[src/rtl/mem_arb_pkg.sv]
// Shared types for the two-requester code-memory arbiter.
package mem_arb_pkg;

    localparam int unsigned DATA_W = 8;

    typedef enum logic {
        IDLE,
        LOCKED
    } state_e;

    typedef enum logic [1:0] {
        OWN_NONE,
        OWN_CPU,
        OWN_DBG
    } owner_e;

endpackage

[src/rtl/mem_arb_rr.sv]
// Two-way round-robin picker: a lone requester wins, a tie goes to the one that did not win last.
module mem_arb_rr
    import mem_arb_pkg::*;
(
    input  logic       req_cpu,
    input  logic       req_dbg,
    input  owner_e     last_winner,
    output logic [1:0] grant
);

    // grant[0] = CPU, grant[1] = debug loader
    always_comb begin
        grant = 2'b00;
        if (req_cpu && req_dbg) begin
            grant = (last_winner == OWN_CPU) ? 2'b10 : 2'b01;
        end else if (req_cpu) begin
            grant = 2'b01;
        end else if (req_dbg) begin
            grant = 2'b10;
        end
    end

endmodule

[src/rtl/mem_arb.sv]
// Arbitrates CPU fetches and debug-loader accesses onto one single-port sync RAM.
// Define MEM_ARB_BOUNDS_EN to add out-of-range detection (addr_err) instead of address wrap.
module mem_arb
    import mem_arb_pkg::*;
#(
    parameter int unsigned ADDR_W    = 16,
    parameter int unsigned MEM_DEPTH = 1024,
    localparam int unsigned MA_W     = $clog2(MEM_DEPTH)
) (
    input  logic              clk,
    input  logic              rst_n,
    input  logic              cpu_req,
    input  logic [ADDR_W-1:0] cpu_addr,
    output logic              cpu_gnt,
    output logic              cpu_rvalid,
    output logic [DATA_W-1:0] cpu_rdata,
    input  logic              dbg_req,
    input  logic              dbg_we,
    input  logic [ADDR_W-1:0] dbg_addr,
    input  logic [DATA_W-1:0] dbg_wdata,
    input  logic              dbg_lock,
    output logic              dbg_gnt,
    output logic              dbg_rvalid,
    output logic [DATA_W-1:0] dbg_rdata,
    output logic              mem_en,
    output logic              mem_we,
    output logic [MA_W-1:0]   mem_addr,
    output logic [DATA_W-1:0] mem_wdata,
    input  logic [DATA_W-1:0] mem_rdata
`ifdef MEM_ARB_BOUNDS_EN
    ,
    output logic              addr_err
`endif
);

    state_e            state_q, state_d;
    owner_e            last_q, last_d;
    owner_e            rd_owner_q, rd_owner_d;
    logic [DATA_W-1:0] cpu_hold_q, dbg_hold_q;
    logic [DATA_W-1:0] rd_value;
    logic [1:0]        grant;
    logic              lock_hold;
    logic              gnt_any;
    logic              oob;
    logic [ADDR_W-1:0] sel_addr;

    // While locked and the loader still asserts lock, the CPU is masked out entirely.
    // Requests are also gated by rst_n so grants drop the instant reset asserts.
    assign lock_hold = (state_q == LOCKED) && dbg_lock;

    mem_arb_rr u_rr (
        .req_cpu     (cpu_req && !lock_hold && rst_n),
        .req_dbg     (dbg_req && rst_n),
        .last_winner (last_q),
        .grant       (grant)
    );

    assign cpu_gnt  = grant[0];
    assign dbg_gnt  = grant[1];
    assign gnt_any  = grant[0] | grant[1];
    assign sel_addr = grant[1] ? dbg_addr : cpu_addr;

`ifdef MEM_ARB_BOUNDS_EN
    logic rd_oob_q;

    assign oob      = (sel_addr >> MA_W) != '0;
    assign addr_err = gnt_any && oob;
    assign rd_value = rd_oob_q ? '0 : mem_rdata;

    always_ff @(posedge clk or negedge rst_n) begin
        if (!rst_n) begin
            rd_oob_q <= 1'b0;
        end else begin
            rd_oob_q <= gnt_any && oob;
        end
    end
`else
    logic unused_addr;

    // Upper address bits are discarded: accesses wrap modulo MEM_DEPTH.
    assign oob         = 1'b0;
    assign rd_value    = mem_rdata;
    assign unused_addr = ^sel_addr[ADDR_W-1:MA_W];
`endif

    assign mem_en    = gnt_any && !oob;
    assign mem_we    = mem_en && grant[1] && dbg_we;
    assign mem_addr  = sel_addr[MA_W-1:0];
    assign mem_wdata = dbg_wdata;

    assign cpu_rvalid = (rd_owner_q == OWN_CPU);
    assign dbg_rvalid = (rd_owner_q == OWN_DBG);
    assign cpu_rdata  = cpu_rvalid ? rd_value : cpu_hold_q;
    assign dbg_rdata  = dbg_rvalid ? rd_value : dbg_hold_q;

    always_comb begin
        state_d    = state_q;
        last_d     = last_q;
        rd_owner_d = OWN_NONE;
        if (grant[0]) begin
            last_d     = OWN_CPU;
            rd_owner_d = OWN_CPU;
        end
        if (grant[1]) begin
            last_d = OWN_DBG;
            if (!dbg_we) begin
                rd_owner_d = OWN_DBG;
            end
        end
        unique case (state_q)
            IDLE: begin
                if (grant[1] && dbg_lock) begin
                    state_d = LOCKED;
                end
            end
            LOCKED: begin
                if (!dbg_lock) begin
                    state_d = IDLE;
                end
            end
            default: state_d = IDLE;
        endcase
    end

    always_ff @(posedge clk or negedge rst_n) begin
        if (!rst_n) begin
            state_q    <= IDLE;
            last_q     <= OWN_DBG;
            rd_owner_q <= OWN_NONE;
            cpu_hold_q <= '0;
            dbg_hold_q <= '0;
        end else begin
            state_q    <= state_d;
            last_q     <= last_d;
            rd_owner_q <= rd_owner_d;
            if (cpu_rvalid) begin
                cpu_hold_q <= rd_value;
            end
            if (dbg_rvalid) begin
                dbg_hold_q <= rd_value;
            end
        end
    end

endmodule

[config.mk]
export PLATFORM = ihp-sg13g2
export DESIGN_NAME = mem_arb
export DESIGN_NICKNAME = d
export VERILOG_FILES = /design/src/rtl/mem_arb_pkg.sv /design/src/rtl/mem_arb_rr.sv /design/src/rtl/mem_arb.sv
export SDC_FILE = /design/constraint.sdc
export NUM_CORES = 1
export LEC_CHECK = 0
export BUFFER_PORTS_ARGS = -buffer_cell sg13g2_buf_2
export CORE_ASPECT_RATIO = 2
export CORE_MARGIN = 20
export CORE_UTILIZATION = 24
export DETAILED_ROUTE_END_ITERATION = 7
export PLACE_DENSITY = 0.54
export SLEW_MARGIN = 5
export SYNTH_ARGS = -nofsm -noshare
export SYNTH_HDL_FRONTEND = slang
export SYNTH_SLANG_ARGS = --single-unit
export TNS_END_PERCENT = 1
[constraint.sdc]
create_clock -name clk -period 0.8 [get_ports clk]
set_input_delay 0.04 -clock clk [delete_from_list [all_inputs] [get_ports clk]]
set_output_delay 0.04 -clock clk [all_outputs]
set_load 0.005 [all_outputs]
[ihp-sg13g2_excerpts/config.mk]
# Some lines of ihp-sg13g2/config.mk
# The design's config.mk overrides what is set with ?=.
export DONT_USE_CELLS += \
sg13g2_lgcp_1 \
sg13g2_sighold \
sg13g2_slgcp_1 \
sg13g2_dfrbp_2
export IO_PLACER_V ?= Metal2
export IO_PLACER_H ?= Metal3
export MIN_ROUTING_LAYER    ?= Metal2
export MAX_ROUTING_LAYER    ?= Metal5
[ihp-sg13g2_excerpts/tech.lef]
# Some lines of ihp-sg13g2/lef/sg13g2_tech.lef
LAYER Metal1
  TYPE ROUTING ;
  DIRECTION HORIZONTAL ;
  PITCH 0.42 ;
  WIDTH 0.16 ;
END Metal1
LAYER Metal2
  TYPE ROUTING ;
  DIRECTION VERTICAL ;
  PITCH 0.48 ;
  WIDTH 0.20 ;
END Metal2
LAYER Metal3
  TYPE ROUTING ;
  DIRECTION HORIZONTAL ;
  PITCH 0.42 ;
  WIDTH 0.20 ;
END Metal3
LAYER Metal4
  TYPE ROUTING ;
  DIRECTION VERTICAL ;
  PITCH 0.48 ;
  WIDTH 0.20 ;
END Metal4
LAYER Metal5
  TYPE ROUTING ;
  DIRECTION HORIZONTAL ;
  PITCH 0.42 ;
  WIDTH 0.20 ;
END Metal5
# Some lines of ihp-sg13g2/lef/sg13g2_stdcell.lef
SITE CoreSite
  CLASS CORE ;
  SIZE 0.48 BY 3.78 ;
END CoreSite
[ihp-sg13g2_excerpts/setRC.tcl]
# Some lines of ihp-sg13g2/setRC.tcl
# kohm/um and pF/um, for estimates until the routed wires are extracted.
set_layer_rc -layer Metal2 -resistance 2.53519E-03 -capacitance 1.69121E-04
set_layer_rc -layer Metal3 -resistance 1.54329E-03 -capacitance 1.82832E-04
set_layer_rc -layer Metal4 -resistance 6.31424E-04 -capacitance 1.66454E-04
set_layer_rc -layer Metal5 -resistance 6.84051E-04 -capacitance 8.57431E-05
set_wire_rc -signal -resistance 2.07259E-03 -capacitance 1.73072E-04
set_wire_rc -clock -resistance 2.48603E-03 -capacitance 1.44812E-04
[ihp-sg13g2_excerpts/cells.lib]
/* Excerpt of the cell library that the flow read, with its values unchanged. Cells: for some kinds
   of gate, the type with the most instances after synthesis (run 1). Some cells of the worst setup
   path after layout (run 1) are included. Delay tables are given for some arcs of that path. Of an
   arc's conditions, only those that set its delay on the path are kept. Everything else is left
   out. */
/* ihp-sg13g2/lib/sg13g2_stdcell_typ_1p20V_25C.lib */
library (sg13g2_stdcell_typ_1p20V_25C) {
  delay_model : table_lookup;
  capacitive_load_unit (1,pf);
  leakage_power_unit : "1pW";
  time_unit : "1ns";
  voltage_unit : "1V";
  input_threshold_pct_fall : 50;
  input_threshold_pct_rise : 50;
  nom_temperature : 25;
  nom_voltage : 1.2;
  output_threshold_pct_fall : 50;
  output_threshold_pct_rise : 50;
  slew_lower_threshold_pct_fall : 20;
  slew_lower_threshold_pct_rise : 20;
  slew_upper_threshold_pct_fall : 80;
  slew_upper_threshold_pct_rise : 80;
  operating_conditions (sg13g2_stdcell_typ_1p20V_25C) {
    process : 1;
    temperature : 25;
    voltage : 1.2;
  }
  lu_table_template (TIMING_DELAY_7x7ds1) {
    variable_1 : input_net_transition;
    variable_2 : total_output_net_capacitance;
  }
  cell (sg13g2_buf_1) {
    area : 7.2576;
    cell_leakage_power : 110.317;
    pin (X) {
      direction : "output";
      function : "A";
      max_capacitance : 0.3;
    }
    pin (A) {
      direction : "input";
      capacitance : 0.00226339;
    }
  }
  cell (sg13g2_buf_2) {
    area : 9.072;
    pin (X) {
      direction : "output";
      function : "A";
      max_capacitance : 0.6;
      timing () {
        related_pin : "A";
        timing_sense : positive_unate;
        timing_type : combinational;
        cell_fall (TIMING_DELAY_7x7ds1) {
          index_1 ("0.0186, 0.0966, 0.174, 0.3294, 0.6408, 1.263, 2.5074");
          index_2 ("0.001, 0.0468, 0.078, 0.1296, 0.216, 0.36, 0.6");
          values ( \
            "0.0610477, 0.122568, 0.157706, 0.215185, 0.311077, 0.470558, 0.736255", \
            "0.0973287, 0.160149, 0.195372, 0.252816, 0.348678, 0.508213, 0.773823", \
            "0.121182, 0.185907, 0.221283, 0.278717, 0.374545, 0.533945, 0.799671", \
            "0.154834, 0.224317, 0.259635, 0.317004, 0.4127, 0.572011, 0.837483", \
            "0.200369, 0.278554, 0.314848, 0.371552, 0.466412, 0.625818, 0.890958", \
            "0.25536, 0.348347, 0.386094, 0.442896, 0.537948, 0.696205, 0.961124", \
            "0.323575, 0.436744, 0.478766, 0.539276, 0.635419, 0.794093, 1.05872" \
          );
        }
      }
    }
    pin (A) {
      direction : "input";
      capacitance : 0.00261926;
    }
  }
  cell (sg13g2_dfrbpq_1) {
    area : 48.9888;
    cell_leakage_power : 510.516;
    pin (Q) {
      direction : "output";
      function : "IQ";
      max_capacitance : 0.3;
    }
    pin (CLK) {
      direction : "input";
      capacitance : 0.00276968;
    }
    pin (D) {
      direction : "input";
      capacitance : 0.00141962;
    }
    pin (RESET_B) {
      direction : "input";
      capacitance : 0.00508666;
    }
    ff (IQ,IQN) {
      clear : "RESET_B'";
      clocked_on : "CLK";
      next_state : "D";
    }
  }
  cell (sg13g2_inv_1) {
    area : 5.4432;
    cell_leakage_power : 63.0032;
    pin (Y) {
      direction : "output";
      function : "!(A)";
      max_capacitance : 0.3;
    }
    pin (A) {
      direction : "input";
      capacitance : 0.00286745;
    }
  }
  cell (sg13g2_mux2_1) {
    area : 18.144;
    cell_leakage_power : 246.339;
    pin (X) {
      direction : "output";
      function : "(!S*A0)+(S*A1)";
      max_capacitance : 0.3;
    }
    pin (A0) {
      direction : "input";
      capacitance : 0.00278055;
    }
    pin (A1) {
      direction : "input";
      capacitance : 0.00288461;
    }
    pin (S) {
      direction : "input";
      capacitance : 0.00505031;
    }
  }
  cell (sg13g2_mux2_2) {
    area : 19.9584;
    pin (X) {
      direction : "output";
      function : "(!S*A0)+(S*A1)";
      max_capacitance : 0.6;
      timing () {
        related_pin : "S";
        timing_sense : negative_unate;
        timing_type : combinational;
        when : "(A0 * !A1)";
        cell_fall (TIMING_DELAY_7x7ds1) {
          index_1 ("0.0186, 0.0966, 0.174, 0.3294, 0.6408, 1.263, 2.5074");
          index_2 ("0.001, 0.0468, 0.078, 0.1296, 0.216, 0.36, 0.6");
          values ( \
            "0.15996, 0.238554, 0.27659, 0.335951, 0.43254, 0.592519, 0.858846", \
            "0.193317, 0.272163, 0.310003, 0.369416, 0.466192, 0.626262, 0.892759", \
            "0.214624, 0.293276, 0.331283, 0.390525, 0.48729, 0.647503, 0.913652", \
            "0.245266, 0.323874, 0.36169, 0.42102, 0.517797, 0.677954, 0.944068", \
            "0.28999, 0.36845, 0.406695, 0.465923, 0.56268, 0.722743, 0.98889", \
            "0.352524, 0.431608, 0.469421, 0.528779, 0.62552, 0.785975, 1.05203", \
            "0.437078, 0.517357, 0.555379, 0.61486, 0.71183, 0.872073, 1.13843" \
          );
        }
      }
    }
    pin (A0) {
      direction : "input";
      capacitance : 0.00277208;
    }
    pin (A1) {
      direction : "input";
      capacitance : 0.00287527;
    }
    pin (S) {
      direction : "input";
      capacitance : 0.00504218;
    }
  }
  cell (sg13g2_nand2_1) {
    area : 7.2576;
    cell_leakage_power : 81.2456;
    pin (Y) {
      direction : "output";
      function : "!(A*B)";
      max_capacitance : 0.3;
    }
    pin (A) {
      direction : "input";
      capacitance : 0.00288593;
    }
    pin (B) {
      direction : "input";
      capacitance : 0.00297812;
    }
  }
}
* Word-level counts from Yosys, hierarchy flattened
Index checks and enable logic that the tools add are counted.
Cells by class: add/sub/neg operators 0, reduce and logical (&&, ||, !) cells 10, equal/unequal tests 3, div/mod/pow operators 0, multipliers 0, mux-type cells 15, order comparisons 0, bitwise gates (word level) 2, shift-type cells 0
Operators with widths (number):
- two-way mux 2 bit | 8
- two-way mux 8 bit | 2
- two-way mux 10 bit | 1
- logical AND 1 bit | 8
- equality test 2 x 1 -> 1 bit, second input constant | 2
- two-way mux 1 bit | 3
- equality test 2 bit, second input constant | 1
- case mux 1 bit (2 select lines) | 1
- nonzero test 2 bit | 1
- zero test 1 bit | 1
- inverter 1 bit | 1
- OR 1 bit | 1
Storage, ports and cells: output and inout port bits 40, memory bits (writable) 0, bits of input ports 54, bits in registers 21, memories kept 0, logic and storage cells 35, bits in latches 0, memory bits (read-only) 0

* Depth between registers and ports, before layout
Gate-level depths: netlist (run 1).
depth in word-level cells 9, mapped depth 6, gate-level depth less buffers 5

* Modules after synthesis
Synthesis (run 1) repeated with hierarchy kept, for this count alone.
Unflattened totals: cells, all modules 82, area, all modules 1847.1 um2
Modules (own cells, without submodules):
- mem_arb | seq. area each 1028.8 um2, area each 1801.7 um2, cells an instance 77, times used 1
- mem_arb_rr | seq. area each 0.0 um2, area each 45.4 um2, cells an instance 5, times used 1

* Worst setup path after synthesis (run 1)
No wires, ideal clock.
kind flip-flop to output port, start point reg last_q[0], end point out mem_addr[1], data arrival time 0.669 ns, setup slack 0.091 ns, path buffers 1, stages on the path, launching flop included 7, cell sequence dfrbpq_1 > nand2_2 > nand3_1 > nand2b_2 > inv_4 > buf_16 > mux2_1
Between the ends: longest elaborated chain between the ends 4
Ends and longest elaborated chain:
- start: declaration | line mem_arb.sv:37 | owner_e last_q, last_d;
- start signal: assignment | line mem_arb.sv:134 | last_q <= last_d;
- equality test 2 x 1 -> 1 bit | line mem_arb_rr.sv:15 | grant = (last_winner == OWN_CPU) ? 2'b10 : 2'b01;
- two-way mux 2 bit | line mem_arb_rr.sv:15
- two-way mux 2 bit | line mem_arb_rr.sv:14 | if (req_cpu && req_dbg) begin
- named net dbg_gnt | line mem_arb.sv:22 | output logic dbg_gnt,
- two-way mux 10 bit | line mem_arb.sv:61 | assign sel_addr = grant[1] ? dbg_addr : cpu_addr;
- end: declaration | line mem_arb.sv:27 | output logic [MA_W-1:0] mem_addr,
The timed path passes the listed nets, and every way through them passes these cells.

* Final worst setup path (run 1)
start point reg state_q, end point out mem_addr[0]
Between the ends: longest elaborated chain between the ends 7, elaborated cells on any way between the ends 8, classes of those cells mux (3); reduce/logical (5)
Ends and longest elaborated chain:
- start: declaration | line mem_arb.sv:36 | state_e state_q, state_d;
- start signal: assignment | line mem_arb.sv:133 | state_q <= state_d;
- logical AND 1 bit * | line mem_arb.sv:49 | assign lock_hold = (state_q == LOCKED) && dbg_lock;
- zero test 1 bit * | line mem_arb.sv:52 | .req_cpu (cpu_req && !lock_hold && rst_n),
- logical AND 1 bit * (2 in series) | line mem_arb.sv:52
- two-way mux 2 bit or logical AND 1 bit (tied branches) | line mem_arb_rr.sv:16, mem_arb_rr.sv:14
- two-way mux 2 bit * | line mem_arb_rr.sv:14
- two-way mux 10 bit * | line mem_arb.sv:61
Every way passes the cells marked *; elsewhere a longest branch is shown, timed or not.

* The excerpt's cells in the synthesized netlist (run 1)
Instances and area:
- mux2_1 | number 26, area 471.7 um2
- dfrbpq_1 | number 21, area 1028.8 um2
- buf_1 | number 8, area 58.1 um2
- nand2_1 | number 5, area 36.3 um2
- inv_1 | number 4, area 21.8 um2
- mux2_2 | number 2, area 39.9 um2
- buf_2 | number 2, area 18.1 um2
- types not in the excerpt (13) | number 17, area 205.0 um2
- total | number 85, area 1879.7 um2

* Worst setup path after layout (run 1), arc by arc
Extracted parasitics: loads include the wires, and delays are computed at the effective capacitance, not at the whole load.
Launch: kind flip-flop to output port, launch clock arrival 0.1866 ns
Arcs:
- dfrbpq_2 | timing arc CLK->Q, edge in and out rise->rise, wire delay to the input 0.0000 ns, slew at the input 0.0429 ns, output load 0.0094 pF, arc delay 0.1922 ns, arrival at the output 0.3788 ns
- nand2_2 | timing arc A->Y, edge in and out rise->fall, wire delay to the input 0.0002 ns, slew at the input 0.0336 ns, output load 0.0093 pF, arc delay 0.0506 ns, arrival at the output 0.4296 ns
- nand3_1 | timing arc C->Y, edge in and out fall->rise, wire delay to the input 0.0001 ns, slew at the input 0.0408 ns, output load 0.0128 pF, arc delay 0.0759 ns, arrival at the output 0.5057 ns
- nand2b_2 | timing arc B->Y, edge in and out rise->fall, wire delay to the input 0.0001 ns, slew at the input 0.0719 ns, output load 0.0196 pF, arc delay 0.0885 ns, arrival at the output 0.5942 ns
- inv_4 | timing arc A->Y, edge in and out fall->rise, wire delay to the input 0.0003 ns, slew at the input 0.0758 ns, output load 0.0283 pF, arc delay 0.0531 ns, arrival at the output 0.6476 ns
- buf_16 | timing arc A->X, edge in and out rise->rise, wire delay to the input 0.0002 ns, slew at the input 0.0442 ns, output load 0.0550 pF, arc delay 0.0788 ns, arrival at the output 0.7266 ns
- mux2_2 | timing arc S->X, edge in and out rise->fall, wire delay to the input 0.0013 ns, slew at the input 0.0280 ns, output load 0.0056 pF, arc delay 0.1719 ns, arrival at the output 0.8998 ns
- buf_2 | timing arc A->X, edge in and out fall->fall, wire delay to the input 0.0000 ns, slew at the input 0.0401 ns, output load 0.0086 pF, arc delay 0.0813 ns, arrival at the output 0.9812 ns
End of the path: data arrival time 0.9813 ns, data required time 0.7600 ns, setup slack -0.2213 ns

==> results.tsv, run 1 <==
metric	value	unit
ANT cells	0	
Yosys cell types	20	
total grt overflow	0	
CTS Buffer Depth	2	
simple-gate area share of the yosys netlist	8.40	%
vias in the first global route	952	
Die Y	165	um
Tapcells	0	
Total GRT Usage	3.92	%
port bufs	65	
failing checks	setup timing	
pin count of the biggest net entering global routing	9	
number of max-cap violations	0	
Register Area	1040	um2
combinational power share	25.7	%
Max VDD drop	6830	uV
endpoint class of the critical path	output pin	
final-layout fill cell count	499	
Iter 0 DRT Violations	20	
via/cell ratio	5.31	
Final #Nets	217	
Clk pwr share	14.9	%
CP arrival	0.98	ns
CTS tree	done	
NetSw	0.610	mW
Slew Limit Fails	0	
Setup WS post-layout	-0.221	ns
final worst path period share	128	%
# setup viols final	28	
register bit total from synthesis	21	
initial core utilization	24.9	%
Hold Slack	0.0416	ns
Placement Setup Slack	-0.00738	ns
H-tree levels	2	
slew margin rel.	91.3	%
final hold violations	0	
worst slew pin tran	0.217	ns
Post-Syn Area	1880	um2
most frequent cells in the layout	buf_2, mux2_1, dfrbpq_1	
first drt pass iteration count	4	
Worst Path Required	0.76	ns
DRC violations left	0	
first-pass GRT wire length	6.80	mm
Clock transition at path regs	0.04	ns
initial antenna violation count	0	
final setup TNS	-3.32	ns
Cells after DPL	151	
total leakage power	320	nW
Detailed Place HPWL	4.05	mm
P per Cell Area	1180	nW/um2
synthesized net count	139	
Sw Ratio	19.2	%
io pins	94	
status	complete, but fails checks	
RSZ-0062 raised after global routing	yes	
main combinational cell family by area after synthesis	multiplexers	
sequential fraction of the synthesis area	54.7	%
Cell Rows	32	
min cycle time layout	1.02	ns
full die area	16900	um2
Syn Inst Count	85	
total number of vias	871	
mux contribution to synthesized area	27.2	%
share of cells above drive strength 1	55.5	%
CP Class	flop to output pin	
syn avg cell area	22.1	um2
clock root buffer master	buf_4	
Max Fclk	979	MHz
post-route ant nets	0	
max-fanout violation count	0	
total CTS buffers	5	
post-synthesis xor/xnor area fraction	0	%
Clock Latency Late Sink	0.19	ns
routed wire length	4.77	mm
Clock Sinks	21	
worst min-delay path class	input port to flop	
Fin Clk Skew	0.00231	ns
Sequential Power Share	59.3	%
crit-path max FO	8	
area of the multi-input gates	724	um2
Final GP Congestion	0.619	
Die Width	103	um
yosys synthesis warning count	1	
Int Pwr	2.56	mW
area fraction in compound gates after synthesis	1.45	%
Core ar.	7550	um2
crit start category	flop	
Finished Layout Cells	164	
WL/cell	29.1	um
area grow syn2layout	43.3	%
most common cell after layout, fill and taps aside	buf_2	
[final cells by class]
class,instances,area share (%)
clock buffers,5,2.69
clock inverters,3,0.606
inverters,5,1.21
multi-input cells,48,26.9
flip-flops and latches,21,38.5
repair buffers,82,30.1
[routing by layer]
| metal | GRT usage [%] | vias up | wire, um |
|---|---|---|---|
| Metal5 | 0 | - | 0 |
| Metal4 | 0 | 0 | 28 |
| Metal2 | 9.45 | 406 | 2380 |
| Metal1 | - | 452 | - |
| Metal3 | 6.64 | 13 | 2370 |
[path summary, 6_finish.rpt]
kind                       slack (ns)  cells after the start          start            end
max                             -0.22                      7        state_q    mem_addr[0]
min                              0.04                      3       dbg_lock        state_q
max reg2reg                      0.05                      6        state_q        state_q
min reg2reg                      0.32                      1  dbg_hold_q[7]  dbg_hold_q[7]
max in group asynchronous        0.30                      3          rst_n  dbg_hold_q[4]
min in group asynchronous        0.16                      2          rst_n        state_q
[through the flow]
stage	total power, mW	utilization [%]	instance area, um2
global route	3.33	35.7	2690
finish	3.17	35.7	2690
floorplan	2.27	-	1880
CTS	3.20	35.3	2660
global placement	2.67	33.2	2510
detailed placement	2.69	33.2	2510
[critical path, cell delays in order, from the launching register on]
cell and delay (ns):
dfrbpq_2 0.19, nand2_2 0.05, nand3_1 0.08, nand2b_2 0.09, inv_4 0.05, buf_16 0.08, mux2_2 0.17, buf_2 0.08
[flip-flops by register name (all words and copies together), names as in the netlist]
register / cells
last_q: 2
dbg_hold_q: 8
rd_owner_q: 2
cpu_hold_q: 8
state_q: 1
[synthesized netlist by cell type]
cell type	instances	area, um2
mux2_1	26	472
dfrbpq_1	21	1030
buf_1	8	58.1
nand2_1	5	36.3
inv_1	4	21.8
nand2b_1	3	27.2
buf_2	2	18.1
mux2_2	2	39.9
nand2_2	2	21.8
o21ai_1	2	18.1
a21oi_1	1	9.07
and2_1	1	9.07
and3_1	1	12.7
buf_16	1	45.4
inv_4	1	10.9
nand2b_2	1	14.5
nand3_1	1	9.07
nand4_1	1	10.9
nor2_1	1	7.26
nor3_1	1	9.07
[power by group through the flow]
stage | clock (mW) | combinational (mW) | sequential, mW
2_1_floorplan | 0 | 0.379 | 1.89
3_3_place_gp | 0 | 0.782 | 1.88
3_5_place_dp | 0 | 0.802 | 1.89
4_1_cts | 0.489 | 0.828 | 1.88
5_1_grt | 0.533 | 0.899 | 1.90
6_report | 0.474 | 0.816 | 1.88
[what timing repair did]
action / 4_1_cts / 5_1_grt
endpoints found under the hold margin: 1 / 0
endpoints found under the setup margin: 30 / 32
resized for setup: 7 / 5
setup buffers: 2 / 2
pin swaps: 6 / 2
hold buffers: 1 / 0
[logic make-up (layout without fill, tap and decap cells)]
family | after synthesis | count (layout)
buffers and inverters | 16 | 95
AND/OR/NAND/NOR | 17 | 17
AO/OA/AOI/OAI | 3 | 3
flip-flops | 21 | 21
multiplexers | 28 | 28
No activity file was read; power rests on OpenSTA's default activity.
==> run 2: changes to the inputs <==
Settings changed: SYNTH_HIERARCHICAL from default to 1.
==> run 2 against run 1 <==
Final cell count decreased by 3.7%. Clock power shrank 1%. Clock skew up 0.00051 ns. Sequential power down 9%. Clock-buffer cell count unchanged. Critical path type unchanged. Non-clock buffer count is 2 lower. First-iteration DRC count is the same. Area after synthesis down 1.7%. The flow still finishes with violations (setup timing). Global-route usage is 0.20 points higher. Worst hold slack got worse by 0.023 ns. Largest power group unchanged.
==> results.tsv, run 2 <==
metric	value	unit
status	complete, but fails checks	
failing checks	setup timing	
Sequential Power Share	62.4	%
register bit total from synthesis	21	
DRC violations left	0	
RSZ-0062 raised after global routing	yes	
Worst Path Required	0.76	ns
io pins	94	
post-route ant nets	0	
final hold violations	0	
share of cells above drive strength 1	55.1	%
Detailed Place HPWL	3.99	mm
Core Util, Final	34.8	%
via/cell ratio	5.23	
Iter 0 DRT Violations	20	
final-layout fill cell count	493	
Tapcells	0	
Worst Hold Path EP	state_q	
Setup WS post-layout	-0.217	ns
slew margin rel.	91.4	%
vias in the first global route	965	
worst min-delay path class	input port to flop	
clock root buffer master	buf_4	
max-fanout violation count	0	
Slew Limit Fails	0	
yosys synthesis warning count	4	
r2r setup slk	-0.01	ns
initial antenna violation count	0	
Cell Rows	32	
final setup TNS	-3.52	ns
NetSw	0.486	mW
combinational power share	20.6	%
Clock transition at path regs	0.04	ns
CTS Buffer Depth	2	
min cycle time layout	1.02	ns
WL/cell	29.5	um
crit-path cells	inv_2 > nand2b_1 > a21oi_2 > buf_8 > mux2_1 > buf_2	
area grow syn2layout	40.0	%
most common cell in the synthesized netlist	mux2_1	
total grt overflow	0	
crit start category	flop	
H-tree levels	2	
top post-synthesis cells by area	dfrbpq_1, mux2_1, buf_8	
Final GP Congestion	0.647	
Total GRT Usage	4.13	%
total CTS buffers	5	
worst slew pin tran	0.215	ns
full die area	16700	um2
crit-path max FO	6	
first-pass GRT wire length	6.90	mm
Reg-to-Reg End	state_q	
total number of vias	826	
sequential fraction of the synthesis area	55.7	%
Metal2 WL	2.25	mm
DR WL Metal3	2.39	mm
CP Class	flop to output pin	
CP arrival	0.98	ns
Top Registers	cpu_hold_q x8, dbg_hold_q x8	
Die Width	102	um
Int Pwr	2.26	mW
Core ar.	7430	um2
predominant post-synthesis flop cell	dfrbpq_1	
most common cell after layout, fill and taps aside	buf_2	
Critical path origin	last_q[1]	
RR Startpoint	last_q[1]	
number of max-cap violations	0	
Sw Ratio	17.7	%
Clock Sinks	21	
uppermost layer routed	Metal4	
area leader, netlist	dfrbpq_1	
initial core utilization	24.9	%
ANT cells	0	
final worst path period share	127	%
routed wire length	4.67	mm
synthesized net count	136	
Fin Clk Skew	0.00282	ns
pin count of the biggest net entering global routing	9	
top cells by count, synth	mux2_1, dfrbpq_1, buf_1, inv_1	
Max VDD drop	5000	uV
Die Y	164	um
first drt pass iteration count	5	
Max Fclk	983	MHz
# setup viols final	31	
worst hold path depth	3	
endpoint class of the critical path	output pin	
syn avg cell area	22.5	um2
Power Total	2.75	mW
P per Cell Area	1060	nW/um2
port bufs	65	
most frequent cells in the layout	buf_2, mux2_1, dfrbpq_1	
Final #Nets	211	
Detail Route Metal4 WL	24	um
max incr delay on CP	0.19	ns
crit path max-delay cell type	dfrbpq_1	
Syn Inst Count	82	
Clock Latency Late Sink	0.19	ns
Yosys cell types	15	
r2r worst-path depth	7	
post-synth top area share	55.7	%
Post-Syn Area	1850	um2
hold path start	dbg_lock	
CTS tree	done	
total leakage power	319	nW
Clk pwr share	17.0	%
## run 2: changes by cell type in the layout (fill, tap and decap cells not counted), sizes merged, moves of 2 or more
cell / before / now
inv: 8 / 10
and2: 1 / 3
mux2: 28 / 26
a21oi: 1 / 4
nand2: 7 / 1
buf: 86 / 84
## run 2: metal layers
layer   GRT usage, %  vias to the layer above
Metal3          7.34                       10
Metal1             -                      433
Metal2          9.39                      383
Metal5             0                        -
Metal4             0                        0
## run 2: how the worst max path moves through the flow
stage                          endpoint  slack [ns]  depth (start not counted)
after global placement      mem_addr[5]      -0.005                          5
after floorplan                 state_q        0.03                          6
after global routing        mem_addr[1]       -0.28                          6
final                       mem_addr[7]       -0.22                          6
after CTS                   mem_addr[7]       -0.23                          6
after detailed placement  rd_owner_q[0]       -0.03                          6
## run 2: layout make-up
cell class / count / area, um2 / share of cell area (%)
clock inverters: 3 / 16.3 / 0.632
multi-input cells: 42 / 644 / 24.9
clock buffers: 5 / 72.6 / 2.81
repair buffers: 80 / 775 / 30.0
flip-flops and latches: 21 / 1030 / 40.0
inverters: 7 / 43.5 / 1.68
## run 2: cell families (layout without fill, tap and decap cells)
group	Yosys count	in the layout	share of synthesized area, %
multiplexers	26	26	25.5
flip-flops	21	21	55.7
buffers and inverters	19	95	10.3
AND/OR/NAND/NOR	11	11	5.99
AO/OA/AOI/OAI	5	5	2.46
## run 2: timing repair
item,4_1_cts,5_1_grt
setup buffers,1,0
resized for setup,7,5
endpoints found under the setup margin,34,37
hold buffers,1,0
cloned,0,0
pin swaps,2,1
hold endpoints to repair,1,0
## run 2: stage by stage
stage	instances	hold WS (ns)	setup WS (ns)	cell area (um2)
global placement	148	0.0800	-0.00485	2430
floorplan	82	0.101	0.0285	1850
global route	158	0.0117	-0.277	2590
CTS	158	0.0117	-0.234	2580
finish	158	0.0187	-0.217	2590
detailed placement	148	0.0800	-0.0260	2430
## run 2: power groups by stage
stage / sequential, mW / clock, mW / combinational [mW]
floorplan: 1.72 / 0 / 0.262
global placement: 1.72 / 0 / 0.550
detailed placement: 1.73 / 0 / 0.566
CTS: 1.71 / 0.483 / 0.585
global route: 1.73 / 0.528 / 0.626
finish: 1.72 / 0.467 / 0.567
## run 2: worst max-delay path, delay by kind of cell (launching register included)
family                 cells  cell delay (ns)
AO/OA/AOI/OAI              1             0.12
buffers and inverters      3             0.23
flip-flops                 1             0.19
multiplexers               1             0.16
AND/OR/NAND/NOR            1             0.09
==> run 3: changes to the inputs <==
Settings changed: CORE_ASPECT_RATIO 2 to default, CORE_UTILIZATION 24 to 36, CTS_CLUSTER_SIZE from default to 6, PLACE_DENSITY 0.54 to 0.76.
==> run 3 against run 2 <==
The run still ends with setup timing unresolved. Register-to-register slack barely moved. First-iteration DRC count is 60% higher. Clock power barely moved. Critical path depth unchanged. Power down 0.42%. Final area fell by 0.84%. Non-clock buffer count down 2. Via count shrank 5.4%. Core utilization increased by 18 points. Critical path type unchanged. Largest cell class unchanged. Largest power group unchanged.
==> results.tsv, run 3 (synthesis results as in run 2) <==
metric	value	unit
Detail Route Metal4 WL	12	um
P per Cell Area	1070	nW/um2
initial core utilization	38.2	%
vias in the first global route	949	
total number of vias	781	
Critical path origin	last_q[1]	
r2r setup slk	-0.01	ns
Detailed Place HPWL	3.71	mm
max incr delay on CP	0.19	ns
failing checks	setup timing	
Tapcells	0	
slew margin rel.	91.4	%
CTS Buffer Depth	2	
status	complete, but fails checks	
CP delay by family, top	buffers and inverters	
Max VDD drop	3860	uV
Iter 0 DRT Violations	32	
final worst path period share	128	%
Cell Rows	18	
RSZ-0062 raised after global routing	yes	
via/cell ratio	5.01	
Worst Hold Path EP	state_q	
final hold violations	0	
most frequent cells in the layout	buf_2, mux2_1, dfrbpq_1	
crit start category	flop	
Cells after DPL	146	
most common cell after layout, fill and taps aside	buf_2	
r2r worst-path depth	6	
worst hold path depth	3	
crit-path cells	inv_2 > nand2b_1 > a21oi_2 > buf_8 > mux2_1 > buf_2	
H-tree levels	2	
endpoint class of the critical path	output pin	
WL/cell	28.3	um
routed wire length	4.42	mm
share of cells above drive strength 1	53.8	%
first drt pass iteration count	2	
area grow syn2layout	38.8	%
Reg-to-Reg End	rd_owner_q[0]	
initial antenna violation count	0	
Hold Slack	0.0170	ns
DR WL Metal3	2.38	mm
Slew Limit Fails	0	
worst slew pin tran	0.216	ns
RR Startpoint	last_q[1]	
Max Fclk	980	MHz
full die area	12500	um2
min cycle time layout	1.02	ns
Core ar.	4830	um2
total leakage power	164	nW
total grt overflow	0	
ANT cells	0	
total CTS buffers	5	
Setup WS post-layout	-0.221	ns
hold path start	dbg_lock	
crit path max-delay cell type	dfrbpq_2	
worst min-delay path class	input port to flop	
pin count of the biggest net entering global routing	9	
Final #Nets	209	
CP arrival	0.98	ns
port bufs	65	
Clock Sinks	21	
number of max-cap violations	0	
Clock transition at path regs	0.04	ns
# setup viols final	28	
clock root buffer master	buf_4	
post-route ant nets	0	
Metal2 WL	2.02	mm
Core Util, Final	53.0	%
Fin Clk Skew	0.00159	ns
CTS tree	done	
Finished Layout Cells	156	
first-pass GRT wire length	6.67	mm
Clock Latency Late Sink	0.19	ns
io pins	94	
max-fanout violation count	0	
DRC violations left	0	
Die Width	112	um
Die Y	112	um
CP Class	flop to output pin	
crit-path max FO	8	
Worst Path Required	0.76	ns
Critical path buffers and inverters	3	
Top Registers	cpu_hold_q x8, dbg_hold_q x8	
Total GRT Usage	5.14	%
Final GP Congestion	0.626	
run 3: cell types whose count changed in the layout (fill, tap and decap cells not counted), sizes merged:
| cell | previous run | this run |
|---|---|---|
| buf | 84 | 82 |
run 3: per-layer routing:
layer | vias to the layer above | GRT usage (%) | part of all wire [%]
Metal1 | 429 | - | -
Metal5 | - | 0 | 0
Metal4 | 0 | 0 | 0.27
Metal2 | 346 | 11.4 | 46
Metal3 | 6 | 9.39 | 54
run 3: what timing repair did:
item                       CTS  global route
resized for setup            4             3
setup endpoints to repair   33            37
hold buffers                 1             0
setup buffers                1             0
hold endpoints to repair     1             0
pin swaps                    2             1
run 3: stage by stage:
stage / TNS (ns) / setup slack (ns) / area, um2 / power, mW
global route: -5.86 / -0.307 / 2560 / 2.86
detailed placement: -0.163 / -0.0269 / 2430 / 2.29
CTS: -3.99 / -0.238 / 2560 / 2.77
floorplan: 0 / 0.0285 / 1850 / 1.98
global placement: -0.0104 / -0.00420 / 2430 / 2.26
finish: -3.49 / -0.221 / 2560 / 2.74
run 3: how the worst max path moves through the flow:
stage,cells after the start,to,slack (ns)
after floorplan,6,state_q,0.03
after global placement,6,mem_addr[4],-0.004
after detailed placement,6,mem_addr[6],-0.03
after CTS,6,mem_addr[6],-0.24
after global routing,6,mem_addr[5],-0.31
final,6,mem_addr[6],-0.22
run 3: final cells by class:
class | count | area [um2]
Sequential cell | 21 | 1030
Timing Repair Buffer | 78 | 760
Inverter | 7 | 43.5
Clock inverter | 3 | 16.3
Clock buffer | 5 | 72.6
Fill cell | 259 | 2270
Multi-Input combinational cell | 42 | 640
run 3: power by group:
group | total (mW) | internal [mW] | switching, mW
clock network | 0.465 | 0.241 | 0.223
registers | 1.72 | 1.68 | 0.0387
logic | 0.558 | 0.341 | 0.217
run 3: tightest hold or removal path, delay by kind of cell:
kind | cells | cell delay (ns)
buffers and inverters | 2 | 0.09
AOI/OAI and AO/OA | 1 | 0.04
